The PDK used here is IHP SG13G2 with a modified .lib file: the timing, capacitance and power values were changed, while the .lef, .gds and wire RC files are unchanged. All results below are for the modified .lib, and differ from what the original PDK gives.

<file path="src/rtl/fifo_burst_scheduler.sv">
// fifo_burst_scheduler
//   Shares one write FIFO between two host requesters (round-robin) and
//   drains it toward the SDRAM command engine as fixed-length write bursts.
//   The FIFO only exposes empty/full, so the block tracks occupancy itself.
//
//   Optional feature, macro FLUSH_TIMEOUT_EN: when fewer than BURST_LEN words
//   sit idle for TIMEOUT cycles, a partial burst of the residual words is
//   issued. Without the macro only full BURST_LEN bursts are ever issued.
//
// Ports
//   clk, rst                 clock, async active-low reset
//   req{0,1}_valid/data      requester words in
//   req{0,1}_ready           word accepted this cycle (at most one high)
//   fifo_push/fifo_data_in   FIFO write side
//   fifo_pull/fifo_data_out  FIFO read side (data registered one cycle after pull)
//   fifo_full/fifo_empty     FIFO flags
//   burst_req/burst_ack      burst handshake with the SDRAM engine
//   burst_len                words in the requested burst
//   wr_valid/wr_data/wr_last burst data stream, no backpressure
module fifo_burst_scheduler #(
  parameter int DATA_W    = 16,
  parameter int DEPTH     = 8,
  parameter int BURST_LEN = 4,
  parameter int TIMEOUT   = 16
) (
  input  logic                       clk,
  input  logic                       rst,
  input  logic                       req0_valid,
  input  logic [DATA_W-1:0]          req0_data,
  output logic                       req0_ready,
  input  logic                       req1_valid,
  input  logic [DATA_W-1:0]          req1_data,
  output logic                       req1_ready,
  output logic                       fifo_push,
  output logic [DATA_W-1:0]          fifo_data_in,
  output logic                       fifo_pull,
  input  logic [DATA_W-1:0]          fifo_data_out,
  input  logic                       fifo_full,
  input  logic                       fifo_empty,
  output logic                       burst_req,
  input  logic                       burst_ack,
  output logic [$clog2(DEPTH+1)-1:0] burst_len,
  output logic                       wr_valid,
  output logic [DATA_W-1:0]          wr_data,
  output logic                       wr_last
);
  localparam int CW = $clog2(DEPTH+1);
  localparam logic [CW-1:0] BL = CW'(BURST_LEN);

  typedef enum logic [1:0] {IDLE, REQ, PULL, DRAIN} state_t;

  state_t        state, state_nxt;
  logic [CW-1:0] occ, cnt, cnt_nxt, len_nxt, launch_len;
  logic          prio, launch, burst_req_nxt, pull_nxt, last_nxt;

  // Round-robin grant: prio names the preferred requester.
  assign req0_ready   = !fifo_full && req0_valid && (!prio || !req1_valid);
  assign req1_ready   = !fifo_full && req1_valid && ( prio || !req0_valid);
  assign fifo_push    = req0_ready | req1_ready;
  assign fifo_data_in = req1_ready ? req1_data : req0_data;

  // FIFO read data already lands one cycle after pull, aligned with wr_valid;
  // gating keeps the port at zero outside a data beat and during reset.
  assign wr_data = wr_valid ? fifo_data_out : '0;

  always_ff @(posedge clk or negedge rst) begin
    if (!rst) begin
      prio <= 1'b0;
      occ  <= '0;
    end else begin
      if (req0_ready)      prio <= 1'b1;
      else if (req1_ready) prio <= 1'b0;
      if (fifo_push && !fifo_pull)      occ <= occ + CW'(1);
      else if (!fifo_push && fifo_pull) occ <= occ - CW'(1);
    end
  end

`ifdef FLUSH_TIMEOUT_EN
  localparam int TW = $clog2(TIMEOUT+1);
  localparam logic [TW-1:0] TO_LAST = TW'(TIMEOUT-1);

  logic [TW-1:0] idle_cnt;
  logic          partial;

  // Residual words waiting with no new traffic; any push restarts the wait.
  assign partial = (state == IDLE) && (occ != '0) && (occ < BL) && !fifo_push;

  always_ff @(posedge clk or negedge rst) begin
    if (!rst)                   idle_cnt <= '0;
    else if (partial && !launch) idle_cnt <= idle_cnt + TW'(1);
    else                        idle_cnt <= '0;
  end

  always_comb begin
    launch     = (occ >= BL);
    launch_len = BL;
    if (partial && idle_cnt == TO_LAST) begin
      launch     = 1'b1;
      launch_len = occ;
    end
  end
`else
  assign launch     = (occ >= BL);
  assign launch_len = BL;
`endif

  always_comb begin
    state_nxt     = state;
    cnt_nxt       = cnt;
    burst_req_nxt = burst_req;
    len_nxt       = burst_len;
    pull_nxt      = 1'b0;
    last_nxt      = 1'b0;
    case (state)
      IDLE: if (launch) begin
        burst_req_nxt = 1'b1;
        len_nxt       = launch_len;
        state_nxt     = REQ;
      end
      REQ: if (burst_ack) begin
        burst_req_nxt = 1'b0;
        cnt_nxt       = burst_len;
        pull_nxt      = 1'b1;
        state_nxt     = PULL;
      end
      // cnt counts pulls still to issue including the one on the wire now.
      PULL: begin
        cnt_nxt = cnt - CW'(1);
        if (cnt == CW'(1)) begin
          last_nxt  = 1'b1;
          state_nxt = DRAIN;
        end else begin
          pull_nxt = 1'b1;
        end
      end
      DRAIN: state_nxt = IDLE;
      default: state_nxt = IDLE;
    endcase
  end

  always_ff @(posedge clk or negedge rst) begin
    if (!rst) begin
      state     <= IDLE;
      cnt       <= '0;
      burst_req <= 1'b0;
      burst_len <= '0;
      fifo_pull <= 1'b0;
      wr_valid  <= 1'b0;
      wr_last   <= 1'b0;
    end else begin
      state     <= state_nxt;
      cnt       <= cnt_nxt;
      burst_req <= burst_req_nxt;
      burst_len <= len_nxt;
      fifo_pull <= pull_nxt;
      wr_valid  <= fifo_pull;
      wr_last   <= last_nxt;
    end
  end

`ifndef SYNTHESIS
  localparam bit CFG_OK = (BURST_LEN >= 1) && (BURST_LEN <= DEPTH) && (TIMEOUT >= 1);
  // A pull against an empty FIFO means occ drifted from the real FIFO.
  a_no_pull_empty: assert property (@(posedge clk) disable iff (!rst) !(fifo_pull && fifo_empty));
  a_cfg_ok:        assert property (@(posedge clk) CFG_OK);
`endif

endmodule

</file>
<file path="config.mk">
export PLATFORM = ihp-sg13g2
export DESIGN_NAME = fifo_burst_scheduler
export DESIGN_NICKNAME = d
export VERILOG_FILES = /design/src/rtl/fifo_burst_scheduler.sv
export SDC_FILE = /design/constraint.sdc
export NUM_CORES = 1
export LEC_CHECK = 0
export ABC_AREA = 1
export BUFFER_PORTS_ARGS = -buffer_cell sg13g2_buf_2
export CELL_PAD_IN_SITES_DETAIL_PLACEMENT = 1
export CELL_PAD_IN_SITES_GLOBAL_PLACEMENT = 2
export CORE_UTILIZATION = 20
export CTS_BUF_LIST = sg13g2_buf_8
export DETAILED_ROUTE_END_ITERATION = 8
export LIB_FILES = /design/modified/sg13g2_stdcell_typ_1p20V_25C.lib
export PLACE_DENSITY = 0.9
export SLEW_MARGIN = 0
export SYNTH_ARGS = -nofsm -noshare
export SYNTH_HDL_FRONTEND = slang
export SYNTH_SLANG_ARGS = --single-unit
</file>
<file path="constraint.sdc">
create_clock -name clk -period 1.1 [get_ports clk]
set_input_delay 0.11 -clock clk [delete_from_list [all_inputs] [get_ports clk]]
set_output_delay 0.11 -clock clk [all_outputs]
set_load 0.05 [all_outputs]
</file>
<file path="ihp-sg13g2_excerpts/config.mk">
# Some lines of ihp-sg13g2/config.mk
# A value set with ?= is a default, which the design's own settings replace.
export DONT_USE_CELLS += \
sg13g2_lgcp_1 \
sg13g2_sighold \
sg13g2_slgcp_1 \
sg13g2_dfrbp_2
export IO_PLACER_V ?= Metal2
export IO_PLACER_H ?= Metal3
export CORE_MARGIN ?= 17.5
export PLACE_DENSITY ?= 0.65
export MIN_ROUTING_LAYER    ?= Metal2
export MAX_ROUTING_LAYER    ?= Metal5
</file>
<file path="ihp-sg13g2_excerpts/tech.lef">
# Some lines of ihp-sg13g2/lef/sg13g2_tech.lef
LAYER Metal1
  TYPE ROUTING ;
  DIRECTION HORIZONTAL ;
  PITCH 0.42 ;
  WIDTH 0.16 ;
END Metal1
LAYER Metal2
  TYPE ROUTING ;
  DIRECTION VERTICAL ;
  PITCH 0.48 ;
  WIDTH 0.20 ;
END Metal2
LAYER Metal3
  TYPE ROUTING ;
  DIRECTION HORIZONTAL ;
  PITCH 0.42 ;
  WIDTH 0.20 ;
END Metal3
LAYER Metal4
  TYPE ROUTING ;
  DIRECTION VERTICAL ;
  PITCH 0.48 ;
  WIDTH 0.20 ;
END Metal4
LAYER Metal5
  TYPE ROUTING ;
  DIRECTION HORIZONTAL ;
  PITCH 0.42 ;
  WIDTH 0.20 ;
END Metal5
# Some lines of ihp-sg13g2/lef/sg13g2_stdcell.lef
SITE CoreSite
  CLASS CORE ;
  SIZE 0.48 BY 3.78 ;
END CoreSite
</file>
<file path="ihp-sg13g2_excerpts/setRC.tcl">
# Some lines of ihp-sg13g2/setRC.tcl
# Resistance in kohm and capacitance in pF, per um of wire. Final timing uses extracted values instead.
set_layer_rc -layer Metal2 -resistance 2.53519E-03 -capacitance 1.69121E-04
set_layer_rc -layer Metal3 -resistance 1.54329E-03 -capacitance 1.82832E-04
set_layer_rc -layer Metal4 -resistance 6.31424E-04 -capacitance 1.66454E-04
set_layer_rc -layer Metal5 -resistance 6.84051E-04 -capacitance 8.57431E-05
set_wire_rc -signal -resistance 2.07259E-03 -capacitance 1.73072E-04
set_wire_rc -clock -resistance 2.48603E-03 -capacitance 1.44812E-04
</file>
<file path="ihp-sg13g2_excerpts/modified/cells.lib">
/* modified .lib (not the original values) */
/* An excerpt, not the whole library; the values are the modified ones that the flow read. Cells:
   for some kinds of gate, the type with the most instances after synthesis (run 1). It also covers
   part of the worst setup path after layout (run 1). Delay tables are given for some arcs of that
   path, cut to the rows and columns near its slews and loads. Where several tables fit an arc's
   edges, the slowest sets its delay; tables that set no delay on this path are left out. The other
   tables are samples, cut to their first index points. Other cells, attributes and tables are
   omitted. */
/* /design/modified/sg13g2_stdcell_typ_1p20V_25C.lib (modified) */
library (sg13g2_stdcell_typ_1p20V_25C) {
  delay_model : table_lookup;
  capacitive_load_unit (1,pf);
  leakage_power_unit : "1pW";
  time_unit : "1ns";
  voltage_unit : "1V";
  nom_voltage : 1.2;
  power_lut_template (POWER_7x7ds1) {
    variable_1 : input_transition_time;
    variable_2 : total_output_net_capacitance;
  }
  lu_table_template (TIMING_DELAY_7x7ds1) {
    variable_1 : input_net_transition;
    variable_2 : total_output_net_capacitance;
  }
  power_lut_template (passive_POWER_7x1ds1) {
    variable_1 : input_transition_time;
  }
  cell (sg13g2_a21o_1) {
    area : 12.7008;
    cell_leakage_power : 183.623;
    pin (X) {
      direction : "output";
      function : "((A1*A2)+B1)";
      timing () {
        related_pin : "A1";
        timing_sense : positive_unate;
        timing_type : combinational;
        cell_rise (TIMING_DELAY_7x7ds1) {
          index_1 ("0.0186, 0.0966, 0.174");
          index_2 ("0.001, 0.0234, 0.039");
          values ( \
            "0.138922, 0.260511, 0.336214", \
            "0.200626, 0.322429, 0.398096", \
            "0.244355, 0.36809, 0.443815" \
          );
        }
      }
    }
    pin (A1) {
      direction : "input";
      capacitance : 0.00293499;
    }
    pin (A2) {
      direction : "input";
      capacitance : 0.00303193;
    }
    pin (B1) {
      direction : "input";
      capacitance : 0.00284216;
    }
  }
  cell (sg13g2_buf_1) {
    area : 7.2576;
    cell_leakage_power : 157.753;
    pin (X) {
      direction : "output";
      function : "A";
    }
    pin (A) {
      direction : "input";
      capacitance : 0.00181071;
    }
  }
  cell (sg13g2_buf_2) {
    area : 9.072;
    pin (X) {
      direction : "output";
      function : "A";
      timing () {
        related_pin : "A";
        timing_sense : positive_unate;
        timing_type : combinational;
        cell_fall (TIMING_DELAY_7x7ds1) {
          index_1 ("0.0966, 0.174");
          index_2 ("0.001, 0.0468");
          values ( \
            "0.177138, 0.291471", \
            "0.220551, 0.338351" \
          );
        }
      }
    }
    pin (A) {
      direction : "input";
      capacitance : 0.00209541;
    }
  }
  cell (sg13g2_dfrbpq_1) {
    area : 48.9888;
    cell_leakage_power : 367.572;
    pin (Q) {
      direction : "output";
      function : "IQ";
      timing () {
        related_pin : "CLK";
        timing_sense : non_unate;
        timing_type : rising_edge;
        cell_rise (TIMING_DELAY_7x7ds1) {
          index_1 ("0.0186, 0.0966, 0.174");
          index_2 ("0.001, 0.0234");
          values ( \
            "0.24072, 0.341196", \
            "0.29858, 0.399941", \
            "0.33811, 0.439285" \
          );
        }
      }
    }
    pin (CLK) {
      direction : "input";
      capacitance : 0.00276968;
      internal_power () {
        rise_power (passive_POWER_7x1ds1) {
          index_1 ("0.0186, 0.0966, 0.174");
          values ( \
            "0.0193319, 0.0186559, 0.0187021" \
          );
        }
      }
    }
    pin (D) {
      direction : "input";
      capacitance : 0.00141962;
    }
    pin (RESET_B) {
      direction : "input";
      capacitance : 0.00508666;
    }
    ff (IQ,IQN) {
      clear : "RESET_B'";
      clocked_on : "CLK";
      next_state : "D";
    }
  }
  cell (sg13g2_inv_1) {
    area : 5.4432;
    cell_leakage_power : 58.593;
    pin (Y) {
      direction : "output";
      function : "!(A)";
    }
    pin (A) {
      direction : "input";
      capacitance : 0.00232263;
    }
  }
  cell (sg13g2_inv_2) {
    area : 7.2576;
    pin (Y) {
      direction : "output";
      function : "!(A)";
      timing () {
        related_pin : "A";
        timing_sense : negative_unate;
        timing_type : combinational;
        cell_fall (TIMING_DELAY_7x7ds1) {
          index_1 ("0.0186, 0.0966");
          index_2 ("0.001, 0.0468");
          values ( \
            "0.0204173, 0.0845669", \
            "0.0403774, 0.138354" \
          );
        }
      }
    }
    pin (A) {
      direction : "input";
      capacitance : 0.00459665;
    }
  }
  cell (sg13g2_mux2_1) {
    area : 18.144;
    cell_leakage_power : 234.022;
    pin (X) {
      direction : "output";
      function : "(!S*A0)+(S*A1)";
      timing () {
        related_pin : "S";
        timing_sense : negative_unate;
        timing_type : combinational;
        when : "(A0 * !A1)";
        cell_rise (TIMING_DELAY_7x7ds1) {
          index_1 ("0.0186, 0.0966, 0.174");
          index_2 ("0.001, 0.0234");
          values ( \
            "0.15832, 0.253181", \
            "0.203942, 0.298946", \
            "0.232315, 0.327283" \
          );
        }
      }
      internal_power () {
        related_pin : "S";
        rise_power (POWER_7x7ds1) {
          index_1 ("0.0186, 0.0966, 0.174");
          index_2 ("0.001, 0.0234, 0.039");
          values ( \
            "0.00989368, 0.0103085, 0.0103385", \
            "0.00979412, 0.0101879, 0.0102516", \
            "0.00976011, 0.0100768, 0.0101439" \
          );
        }
      }
    }
    pin (A0) {
      direction : "input";
      capacitance : 0.00244688;
    }
    pin (A1) {
      direction : "input";
      capacitance : 0.00253846;
    }
    pin (S) {
      direction : "input";
      capacitance : 0.00444427;
    }
  }
  cell (sg13g2_nand2_1) {
    area : 7.2576;
    cell_leakage_power : 75.5584;
    pin (Y) {
      direction : "output";
      function : "!(A*B)";
      internal_power () {
        related_pin : "B";
        rise_power (POWER_7x7ds1) {
          index_1 ("0.0186, 0.0966");
          index_2 ("0.001, 0.0234");
          values ( \
            "0.00203324, 0.00218702", \
            "0.00187423, 0.00204513" \
          );
        }
      }
    }
    pin (A) {
      direction : "input";
      capacitance : 0.00277049;
    }
    pin (B) {
      direction : "input";
      capacitance : 0.002859;
    }
  }
  cell (sg13g2_nand2_2) {
    area : 10.8864;
    pin (Y) {
      direction : "output";
      function : "!(A*B)";
      timing () {
        related_pin : "A";
        timing_sense : negative_unate;
        timing_type : combinational;
        cell_rise (TIMING_DELAY_7x7ds1) {
          index_1 ("0.0186, 0.0966");
          index_2 ("0.001, 0.0468");
          values ( \
            "0.0231026, 0.0979632", \
            "0.0440382, 0.146168" \
          );
        }
      }
    }
    pin (A) {
      direction : "input";
      capacitance : 0.00536796;
    }
    pin (B) {
      direction : "input";
      capacitance : 0.0054846;
    }
  }
  cell (sg13g2_nor2_1) {
    area : 7.2576;
    cell_leakage_power : 57.2172;
    pin (Y) {
      direction : "output";
      function : "!(A+B)";
      timing () {
        related_pin : "A";
        timing_sense : negative_unate;
        timing_type : combinational;
        cell_rise (TIMING_DELAY_7x7ds1) {
          index_1 ("0.0186, 0.0966");
          index_2 ("0.001, 0.0234");
          values ( \
            "0.0679556, 0.280126", \
            "0.106289, 0.330545" \
          );
        }
      }
    }
    pin (A) {
      direction : "input";
      capacitance : 0.00337515;
    }
    pin (B) {
      direction : "input";
      capacitance : 0.00324016;
    }
  }
  cell (sg13g2_o21ai_1) {
    area : 9.072;
    cell_leakage_power : 97.5128;
    pin (Y) {
      direction : "output";
      function : "!((A1+A2)*B1)";
      timing () {
        related_pin : "A1";
        timing_sense : negative_unate;
        timing_type : combinational;
        cell_rise (TIMING_DELAY_7x7ds1) {
          index_1 ("0.0186, 0.0966");
          index_2 ("0.001, 0.0234");
          values ( \
            "0.0815466, 0.272825", \
            "0.116325, 0.312359" \
          );
        }
      }
    }
    pin (A1) {
      direction : "input";
      capacitance : 0.00306811;
    }
    pin (A2) {
      direction : "input";
      capacitance : 0.00303995;
    }
    pin (B1) {
      direction : "input";
      capacitance : 0.00292076;
    }
  }
  cell (sg13g2_tielo) {
    area : 7.2576;
    cell_leakage_power : 55.5341;
    pin (L_LO) {
      direction : "output";
      function : "0";
    }
  }
  cell (sg13g2_xnor2_1) {
    area : 14.5152;
    cell_leakage_power : 243.459;
    pin (Y) {
      direction : "output";
      function : "!(A^B)";
      timing () {
        related_pin : "A";
        timing_sense : non_unate;
        timing_type : combinational;
        cell_rise (TIMING_DELAY_7x7ds1) {
          index_1 ("0.0186, 0.0966");
          index_2 ("0.001, 0.0234");
          values ( \
            "0.0652753, 0.223698", \
            "0.0983254, 0.2623" \
          );
        }
      }
    }
    pin (A) {
      direction : "input";
      capacitance : 0.00601532;
    }
    pin (B) {
      direction : "input";
      capacitance : 0.00544449;
    }
  }
}
</file>
The following results are with the modified .lib, not the original.
* Cells and area after synthesis (run 1), for the excerpt's cell types *
instances and area
  library cell     count  area of all instances (sq um)
  inv_1            35     190.5
  nand2_1          28     203.2
  dfrbpq_1         16     783.8
  mux2_1           16     290.3
  nand2_2          7      76.2
  o21ai_1          7      63.5
  buf_1            4      29.0
  xnor2_1          2      29.0
  a21o_1           2      25.4
  buf_2            1      9.1
  inv_2            1      7.3
  nor2_1           1      7.3
  tielo            1      7.3
  other types (7)  23     235.9
  all cells        144    1957.7

* Slew, load and delay along the final worst setup path (run 1) *
With extracted wires. A load is pins plus wire; the timer also models wire resistance, so a delay can differ from the table's value at that load.

start of the path
  path kind = register to output
  clock arrival at the launching flip-flop = 0.2629 ns

arc by arc
  library cell  arc     transitions  wire delay to the input (ns)  input slew (ns)  fanout  output load (pF)  cell delay (ns)
  dfrbpq_1      CLK->Q  rise->rise   0.0000                        0.0417           1       0.0064            0.2822
  inv_2         A->Y    rise->fall   0.0001                        0.0564           2       0.0096            0.0452
  nand2_2       A->Y    fall->rise   0.0000                        0.0310           1       0.0071            0.0369
  nand2_2       A->Y    rise->fall   0.0000                        0.0390           6       0.0288            0.1101
  buf_2         A->X    fall->fall   0.0004                        0.1093           3       0.0203            0.2326
  mux2_1        S->X    fall->rise   0.0002                        0.0818           1       0.0133            0.2471
  buf_8         A->X    rise->rise   0.0002                        0.0942           1       0.0536            0.2059

at the end point
  arrival = 1.4249 ns
  data required time = 0.9900 ns
  slack = -0.4349 ns

The following results are with the modified .lib, not the original.
==> results.rst, run 1 <==
.. list-table::
   :header-rows: 1

   * - Metric
     - Value
   * - Status
     - finished, violations left
   * - Violations in the final reports
     - setup timing
   * - Number of storage elements in the synthesis netlist
     - 16
   * - Number of slew-limit violations in the final report
     - 0
   * - Drt first-iter violations
     - 76
   * - Inserted Clock Buffers
     - 5
   * - Final standard cell utilization of the core
     - 0.4810
   * - DIE AREA
     - 0.01794 mm²
   * - Reg clk slew, reported paths
     - 0.05 ns
   * - Critical path class
     - reg2out
   * - Area of the mapped netlist
     - 0.001958 mm²
   * - # Taps
     - 0
   * - Deepest level of the CTS H-tree
     - 2
   * - Final RePlAce weighted congestion
     - 0.4865
   * - Tmin final
     - 1.535 ns
   * - Remaining antenna violation count
     - 0
   * - Number of search-and-repair iterations in the first detailed-routing pass
     - 4
   * - Reported max-cap violation count
     - 0
   * - Clk sinks
     - 16
   * - Crit. End Element
     - output port
   * - Transition time of the tightest slew-check pin
     - 0.3298 ns
   * - Setup slack after layout
     - -0.4349 ns
   * - Commonest non-fill, non-tap cell in the layout
     - sg13g2_buf_2
   * - Area added between synthesis and finish
     - 128.5%
   * - DR WL/cell
     - 30.05 µm
   * - Final Skew
     - 0.006437 ns
   * - Skew-Pair Late Insertion Delay
     - approximately 0.27 ns
   * - Hold WS
     - 0.1930 ns
   * - Min-Delay Path Class
     - in2async
   * - Minimum setup slack after placement
     - -0.2609 ns
   * - Busiest grt layer
     - Metal2
   * - Sequential cell area fraction in the yosys report
     - 0.4004
   * - Ratio of total power to cell area
     - 1166 mW/mm²
   * - Worst slew slack as a fraction of its limit
     - 0.8685
   * - Antenna violations before repair
     - 0
   * - I/O pin count
     - 98
   * - Leakage component of the power
     - around 350 nW
   * - Post-placement cell count
     - 260
   * - Setup TNS
     - -8.397 ns
   * - Average size of a mapped cell
     - 13.60 µm²
   * - Gate Count Post-Synth
     - approximately 140
   * - Final-report hold violation count
     - 0
   * - Ys Warns
     - 1
   * - Critical Path RT
     - 0.99 ns
   * - Vias in the first global route
     - 1408
   * - Die X-Extent
     - 133.9 µm
   * - Cell variety after synth
     - 20
   * - Final HPWL DP
     - slightly below 6 mm
   * - VDD IR max
     - approximately 8.3 mV
   * - Buffer levels on the longest clock path
     - 2
   * - Number of buffers inserted by port buffering
     - 93
   * - Global routing usage on Metal4
     - 0.0005255
   * - Maximum fanout count along the critical path
     - 6
   * - Clock tree root buffer cell
     - sg13g2_buf_8
   * - Antenna Cells
     - 0
   * - Max Fclk
     - 651.5 MHz
   * - Metal2 GRT Util
     - 0.1521
   * - Wire length of the first global-routing pass
     - 11.40 mm
   * - CTS tree
     - done
   * - Number of setup violations in the final report
     - 39
   * - Share of layout cells above drive strength 1
     - 0.6393
   * - Via density
     - 4.725
   * - Highest-count cells in the layout ignoring fill and taps
     - sg13g2_buf_2, sg13g2_buf_8, sg13g2_nand2_2
   * - Overflow after GRT
     - 0
   * - Post-route insts no fill
     - 280
   * - Dominant register cell in the synthesized netlist
     - sg13g2_dfrbpq_1
   * - Arr. time, crit path
     - roughly 1.4 ns
   * - Core area
     - 0.009299 mm²
   * - Row Count
     - 25
   * - Global-route total usage across every layer
     - 0.06015
   * - Final Cycle Share
     - 1.395
   * - Metal3 usage in global routing
     - 0.09471
   * - Pins over their fanout limit
     - 0
   * - Die outline height
     - approximately 130 µm
   * - Maximum number of pins on one net before global-route repair
     - 9
   * - RSZ-0062 raised after global routing
     - yes
   * - Final routed wirelength across all metal layers
     - between 8 and 9 mm
   * - DRC
     - 0
   * - CTS hold repair buffers
     - 0
   * - Layout net count
     - 335
   * - Kind of start point of the critical path
     - flop
   * - Vias after detailed routing
     - 1323
   * - Initial core utilization
     - 0.2105
## per-stage QoR
step	power [W]	area [µm²]
after floorplan	0.003048	2052
after global placement	0.003453	3005
after detailed placement	0.003481	3005
after CTS	0.005074	4327
after global routing	0.005400	4473
final	0.005216	4473
## per-layer routing
layer	wire (µm)	part of all wire
Metal2	4616	0.55
Metal3	3750	0.45
Metal4	49	0.0058
Metal5	0	0
## state kept, by name, indices dropped and copies added, names as in the netlist
signal / flops
wr_last: 1
burst_len: 1
occ: 4
state: 2
wr_valid: 1
fifo_pull: 1
cnt: 4
prio: 1
burst_req: 1
## cell usage after synthesis (2+ instances only)
| cell type | count | area (µm²) |
|---|---|---|
| sg13g2_a21o_1 | 2 | 25.40 |
| sg13g2_dfrbpq_1 | 16 | 783.8 |
| sg13g2_inv_1 | 35 | 190.5 |
| sg13g2_buf_1 | 4 | 29.03 |
| sg13g2_mux2_1 | 16 | 290.3 |
| sg13g2_nand3_1 | 15 | 136.1 |
| sg13g2_xnor2_1 | 2 | 29.03 |
| sg13g2_nand2_2 | 7 | 76.20 |
| sg13g2_nand2_1 | 28 | 203.2 |
| sg13g2_nand2b_1 | 3 | 27.22 |
| sg13g2_o21ai_1 | 7 | 63.50 |
## kinds of logic (layout without fill, tap and decap cells)
kind of cell           after synthesis  after routing  synth area share
AND/OR/NAND/NOR                     56             56            0.2419
XOR/XNOR                             3              3           0.02224
multiplexers                        16             16            0.1483
other                                1              3          0.003707
buffers and inverters               43            177            0.1381
flip-flops                          16             16            0.4004
AO/OA/AOI/OAI                        9              9           0.04541
## power breakdown
part           internal (W)  switching [W]
clock network      0.000431       0.000158
logic               0.00151        0.00106
registers           0.00195       0.000106
## worst max-delay path, cell delays in order (launching register included)
cell and delay, ns:
sg13g2_dfrbpq_1 0.28, sg13g2_inv_2 0.05, sg13g2_nand2_2 0.04, sg13g2_nand2_2 0.11, sg13g2_buf_2 0.23, sg13g2_mux2_1 0.25
sg13g2_buf_8 0.21
## repair_timing
item	CTS	global route
gates resized for setup	146	18
pin swaps	6	12
setup endpoints to repair	40	50
gates cloned	0	0
setup buffers	5	9
## final timing paths
check	start	to	slack, ns	cells past startpoint
max	prio	fifo_data_in[15]	-0.43	6
min	rst	cnt[0]	0.19	1
max reg2reg	prio	prio	-0.09	6
min reg2reg	cnt[1]	cnt[1]	0.43	2
max in group asynchronous	rst	occ[1]	0.58	2
min in group clk	burst_ack	state[0]	0.19	3
## area by class of cell
| class | count | area (µm²) |
|---|---|---|
| sequential | 16 | 791.1 |
| tie | 3 | 21.77 |
| clock buffer | 5 | 117.9 |
| timing repair buffer | 133 | 2212 |
| clock inverter | 2 | 10.89 |
| fill | 627 | 4826 |
| multi-input combinational | 84 | 997.9 |
| inverter | 37 | 321.1 |
No activity file was read; power rests on OpenSTA's default activity.
==> inputs of run 2 (changes only) <==
Clock period 1.1 ns to 1.2 ns, I/O delays scaled along.
The following results are with the modified .lib, not the original.
==> results.rst, run 2 (synthesis gave the netlist of run 1 again) <==
.. list-table::
   :header-rows: 1

   * - Metric
     - Value
   * - Ratio of total power to cell area
     - 1067 mW/mm²
   * - Crit-path leading delay family
     - buffers and inverters
   * - Drt first-iter violations
     - 39
   * - Largest registers ranked by flip-flop count
     - cnt (4), occ (4), state (2)
   * - Post-route insts no fill
     - 273
   * - Critical path class
     - reg2out
   * - CTS tree
     - done
   * - Vias in the first global route
     - 1417
   * - Share of layout cells above drive strength 1
     - 0.6337
   * - # Taps
     - 0
   * - Commonest non-fill, non-tap cell in the layout
     - sg13g2_buf_2
   * - Antenna violations before repair
     - 0
   * - Number of inserted filler cells in the final layout
     - between 600 and 700
   * - Kind of start point of the critical path
     - flop
   * - Crit path cell chain
     - inv_2 > nand2_2 > nand2_2 > buf_8 > mux2_1 > buf_8
   * - Number of buffers inserted by port buffering
     - 93
   * - Clk sinks
     - 16
   * - Reported max-cap violation count
     - 0
   * - Area of combinational cells with multiple inputs
     - 990.7 µm²
   * - Inserted Clock Buffers
     - 5
   * - Metal3 wire length
     - roughly 3.3 mm
   * - VDD IR max
     - 14.53 mV
   * - Tot Pwr
     - 0.004676 W
   * - Die outline height
     - 133.9 µm
   * - Worst slew slack as a fraction of its limit
     - 0.9094
   * - DRC
     - 0
   * - Highest-count cells in the layout ignoring fill and taps
     - sg13g2_buf_2, sg13g2_buf_8, sg13g2_nand2_2
   * - Die X-Extent
     - 133.9 µm
   * - Crit. End Element
     - output port
   * - Final RePlAce weighted congestion
     - 0.4755
   * - Wire length on Metal2
     - 4.624 mm
   * - Leakage component of the power
     - 355.7 nW
   * - Top sig layer
     - Metal4
   * - Vias after detailed routing
     - 1300
   * - Deepest level of the CTS H-tree
     - 2
   * - Area used by sequential logic in the layout
     - 791.1 µm²
   * - Area added between synthesis and finish
     - 123.9%
   * - Remaining antenna violation count
     - 0
   * - Maximum fanout count along the critical path
     - 5
   * - Final HPWL DP
     - ~5.7 mm
   * - Pins over their fanout limit
     - 0
   * - Reg2Reg Setup Slack
     - 0.01 ns
   * - Critical Path RT
     - 1.08 ns
   * - Number of slew-limit violations in the final report
     - 0
   * - Status
     - finished, violations left
   * - Post-placement cell count
     - 253
   * - Core area
     - just over 0.009 mm²
   * - Setup slack after layout
     - -0.3423 ns
   * - Wire length of the first global-routing pass
     - 10.35 mm
   * - Buffer levels on the longest clock path
     - 2
   * - Number of setup violations in the final report
     - 29
   * - Reg clk slew, reported paths
     - 0.05 ns
   * - Antenna Cells
     - 0
   * - Final Skew
     - between 0.004 and 0.005 ns
   * - Violations in the final reports
     - setup timing
   * - DR WL/cell
     - 29.20 µm
   * - Maximum number of pins on one net before global-route repair
     - 8
   * - Initial core utilization
     - 0.2105
   * - RSZ-0062 raised after global routing
     - yes
   * - Overflow after GRT
     - 0
   * - I/O pin count
     - 98
   * - Arr. time, crit path
     - 1.42 ns
   * - Worst Path Buf+Inv
     - 3
   * - Crit path max-delay cell type
     - sg13g2_dfrbpq_1
   * - Number of search-and-repair iterations in the first detailed-routing pass
     - 4
   * - Min-Delay Path Class
     - in2async
   * - Final routed wirelength across all metal layers
     - approximately 8 mm
   * - Skew-Pair Late Insertion Delay
     - 0.27 ns
   * - Transition time of the tightest slew-check pin
     - 0.2273 ns
   * - DIE AREA
     - 0.01794 mm²
   * - Max Fclk
     - 648.4 MHz
   * - Layout net count
     - 328
   * - Global-route total usage across every layer
     - 0.05331
   * - Tmin final
     - 1.542 ns
   * - Row Count
     - 25
   * - Total length of routed Metal4 wires
     - 41 µm
   * - Clock tree root buffer cell
     - sg13g2_buf_8
   * - CTS hold repair buffers
     - 0
   * - Via density
     - approximately 4.8
   * - Final-report hold violation count
     - 0
   * - Final Cycle Share
     - 1.285
   * - Delay contributed by the slowest stage of the critical path
     - 0.28 ns
==> run 2: changes by cell type in the layout (fill, tap and decap cells not counted) <==
cell	change
sg13g2_inv_1	+3
sg13g2_buf_4	+1
sg13g2_nor2_1	+1
sg13g2_buf_1	-6
sg13g2_buf_16	-2
sg13g2_buf_2	-3
sg13g2_nand2_1	+1
sg13g2_nand2_2	-1
sg13g2_nor2_2	-1
sg13g2_inv_2	-3
sg13g2_buf_8	+3
==> run 2: worst paths after layout <==
check	from	endpoint	depth (start not counted)
setup / recovery	prio	fifo_data_in[1]	6
hold / removal	rst	cnt[0]	1
setup reg to reg	fifo_pull	occ[2]	9
hold reg to reg	occ[3]	occ[3]	1
max in group asynchronous	rst	wr_last	2
min in group clk	burst_ack	state[0]	3
==> run 2: layout make-up <==
class,instances,share of cell area
flip-flops and latches,16,0.1805
repair buffers,126,0.4872
tie cells,3,0.004967
inverters,37,0.07202
clock buffers,5,0.02690
multi-input cells,84,0.2260
clock inverters,2,0.002483
==> run 2: through the flow <==
step	instance area, µm²	hold WS (ns)	setup slack (ns)	util	TNS, ns
after global placement	2954	0.3780	-0.09089	0.3177	-1.359
final	4384	0.2529	-0.3423	0.4714	-5.693
after detailed placement	2954	0.3760	-0.2056	0.3177	-2.332
after CTS	3732	0.2428	-0.3491	0.4014	-5.476
after floorplan	2032	0.2694	-0.01388	-	-0.01388
after global routing	4384	0.2496	-0.4200	0.4714	-8.023
==> run 2: layer usage <==
layer / vias up / global-route usage
Metal5: - / 0
Metal4: 0 / 0
Metal3: 12 / 0.08172
Metal2: 580 / 0.1382
Metal1: 708 / -
==> run 2: where the power goes <==
part           internal, W  switching [W]  total (W)
clock network     0.000395       0.000143   0.000538
logic              0.00130       0.000956    0.00226
registers          0.00179      0.0000954    0.00188
total              0.00348        0.00119    0.00468
==> run 2: timing repair <==
action / 4_1_cts / 5_1_grt
gates resized for setup: 84 / 69
pin swaps: 3 / 6
setup buffers: 6 / 9
cloned: 0 / 0
endpoints found under the setup margin: 32 / 43
==> inputs of run 3 (changes only) <==
Clock period 1.2 ns to 1.4 ns, I/O delays scaled along.
The following results are with the modified .lib, not the original.
==> results.rst, run 3 (synthesis gave the netlist of run 1 again) <==
.. list-table::
   :header-rows: 1

   * - Metric
     - Value
   * - Status
     - finished, violations left
   * - Violations in the final reports
     - setup timing
   * - Final HPWL DP
     - 5.309 mm
   * - Area added between synthesis and finish
     - 74.05%
   * - DIE AREA
     - 0.01794 mm²
   * - Final RePlAce weighted congestion
     - 0.4667
   * - Commonest non-fill, non-tap cell in the layout
     - sg13g2_buf_2
   * - Origin of the worst min-delay path
     - burst_ack
   * - Worst slew slack as a fraction of its limit
     - 0.9021
   * - Vias after detailed routing
     - 1179
   * - Highest-count cells in the layout ignoring fill and taps
     - sg13g2_buf_2, sg13g2_inv_1, sg13g2_buf_8
   * - Maximum fanout count along the critical path
     - 5
   * - Part of the total power dissipated in the clock network
     - 0.139
   * - Initial core utilization
     - 0.2105
   * - Maximum number of pins on one net before global-route repair
     - 8
   * - Ratio of total power to cell area
     - 963.6 mW/mm²
   * - Source of the worst register-to-register timing path
     - fifo_pull
   * - Reg2Reg Setup Slack
     - ~0.17 ns
   * - Final Skew
     - approximately 0.0040 ns
   * - Die outline height
     - between 100 and 150 µm
   * - Endpoint of the worst register-to-register path
     - occ[3]
   * - Max Fclk
     - roughly 660 MHz
   * - Die X-Extent
     - 133.9 µm
   * - Final routed wirelength across all metal layers
     - 6.201 mm
   * - Buffer levels on the longest clock path
     - 2
   * - Clock tree root buffer cell
     - sg13g2_buf_8
   * - Clk sinks
     - 16
   * - Final-report hold violation count
     - 0
   * - Via density
     - approximately 4.6
   * - Portion of total power attributed to sequential cells
     - 0.489
   * - Number of slew-limit violations in the final report
     - 0
   * - Remaining antenna violation count
     - 0
   * - Kind of start point of the critical path
     - flop
   * - Vias in the first global route
     - 1271
   * - Design internal power
     - between 0.002 and 0.0025 W
   * - Delay contributed by the slowest stage of the critical path
     - between 0.2 and 0.3 ns
   * - Net switching share of the total power
     - 0.2596
   * - Skew-Pair Late Insertion Delay
     - 0.26 ns
   * - Post-placement cell count
     - roughly 240
   * - Cell depth of the worst hold path
     - 3
   * - Number of buffers inserted by port buffering
     - a little over 90
   * - Placement Cell Area
     - 0.002845 mm²
   * - Crit path max-delay cell type
     - sg13g2_dfrbpq_1
   * - Number of setup violations in the final report
     - 15
   * - Min-Delay Path Class
     - in2reg
   * - Largest registers ranked by flip-flop count
     - cnt (4), occ (4), state (2)
   * - Core area
     - 0.009299 mm²
   * - Wire length of the first global-routing pass
     - 8.863 mm
   * - DRC
     - 0
   * - Transition time of the tightest slew-check pin
     - 0.2454 ns
   * - Hold worst-path end
     - state[0]
   * - RSZ-0062 raised after global routing
     - yes
   * - Reported net switching power
     - 0.0008525 W
   * - Tmin final
     - 1.505 ns
   * - Antenna Cells
     - 0
   * - Final Cycle Share
     - 1.075
   * - Critical Path RT
     - 1.26 ns
   * - FF-to-FF path depth
     - 7
   * - Setup slack after layout
     - -0.1055 ns
   * - Critical path class
     - reg2out
   * - Drt first-iter violations
     - 54
   * - Reported max-cap violation count
     - 0
   * - Comb power frac
     - 0.372
   * - Layout net count
     - 309
   * - Inserted Clock Buffers
     - 5
   * - DR WL/cell
     - 24.41 µm
   * - Final cell area excluding filler cells
     - 0.003407 mm²
   * - Crit path cell chain
     - inv_2 > nand2_2 > nand2_2 > buf_8 > mux2_1 > buf_8
   * - Global-route total usage across every layer
     - 0.04498
   * - I/O pin count
     - 98
   * - Reg clk slew, reported paths
     - approximately 0.04 ns
   * - Crit. End Element
     - output port
   * - Post-route insts no fill
     - 254
   * - Share of layout cells above drive strength 1
     - 0.4646
   * - Row Count
     - 25
   * - Pins over their fanout limit
     - 0
   * - Number of search-and-repair iterations in the first detailed-routing pass
     - 3
   * - Arr. time, crit path
     - 1.37 ns
   * - Antenna violations before repair
     - 0
   * - CTS tree
     - done
   * - # Taps
     - 0
   * - Deepest level of the CTS H-tree
     - 2
   * - Leakage component of the power
     - 371.5 nW
   * - Minimum setup slack after placement
     - -0.01408 ns
   * - VDD IR max
     - 8.214 mV
   * - Overflow after GRT
     - 0
[run 3: power by group through the flow]
stage / combinational, W / clock, W / sequential, W
2_1_floorplan: 0.000696 / 0 / 0.00165
3_5_place_dp: 0.00105 / 0 / 0.00162
6_report: 0.00122 / 0.000456 / 0.00161
5_1_grt: 0.00131 / 0.000485 / 0.00163
4_1_cts: 0.00114 / 0.000464 / 0.00161
3_3_place_gp: 0.00102 / 0 / 0.00161
[run 3: how the worst max path moves through the flow]
stage / depth (start not counted) / endpoint / from
final: 6 / fifo_data_in[5] / prio
after global routing: 6 / fifo_data_in[5] / prio
after CTS: 6 / fifo_data_in[2] / prio
after global placement: 8 / fifo_data_in[2] / fifo_full
after floorplan: 4 / wr_data[10] / wr_valid
after detailed placement: 8 / fifo_data_in[2] / fifo_full
[run 3: layer usage]
layer / wire length, µm / vias up / GRT usage / part of all wire
Metal1: - / 669 / - / -
Metal2: 3549 / 508 / 0.1132 / 0.57
Metal3: 2647 / 2 / 0.07153 / 0.43
Metal4: 3 / 0 / 0 / 0.00048
Metal5: 0 / - / 0 / 0
[run 3: critical path, delay by kind of cell, from the launching register on]
family	cells	cell delay [ns]
buffers and inverters	3	0.45
DFF	1	0.28
muxes	1	0.22
and+or+nand+nor	2	0.16
[run 3: cell type report]
class / count / area (µm²)
Inverter: 37 / 212.3
Clock buffer: 5 / 117.9
Clock inverter: 2 / 10.89
Sequential cell: 16 / 787.5
Fill cell: 707 / 5891
Timing Repair Buffer: 107 / 1357
Multi-Input combinational cell: 84 / 899.9
Tie cell: 3 / 21.77
[run 3: timing repair]
| item | CTS | global route |
|---|---|---|
| setup buffers | 1 | 3 |
| hold buffers | 0 | 0 |
| pin swaps | 2 | 1 |
| resized for setup | 42 | 15 |
| setup endpoints to repair | 23 | 30 |
| endpoints found under the hold margin | 0 | 0 |
[run 3: metrics by stage]
step | total power [W] | utilization | hold WS [ns] | setup TNS, ns
global route | 0.003423 | 0.3664 | 0.2408 | -2.685
finish | 0.003283 | 0.3664 | 0.2295 | -1.279
floorplan | 0.002349 | - | 0.2894 | 0
detailed placement | 0.002666 | 0.3060 | 0.3602 | -0.04746
CTS | 0.003210 | 0.3534 | 0.2376 | -1.677
global placement | 0.002639 | 0.3060 | 0.3616 | 0
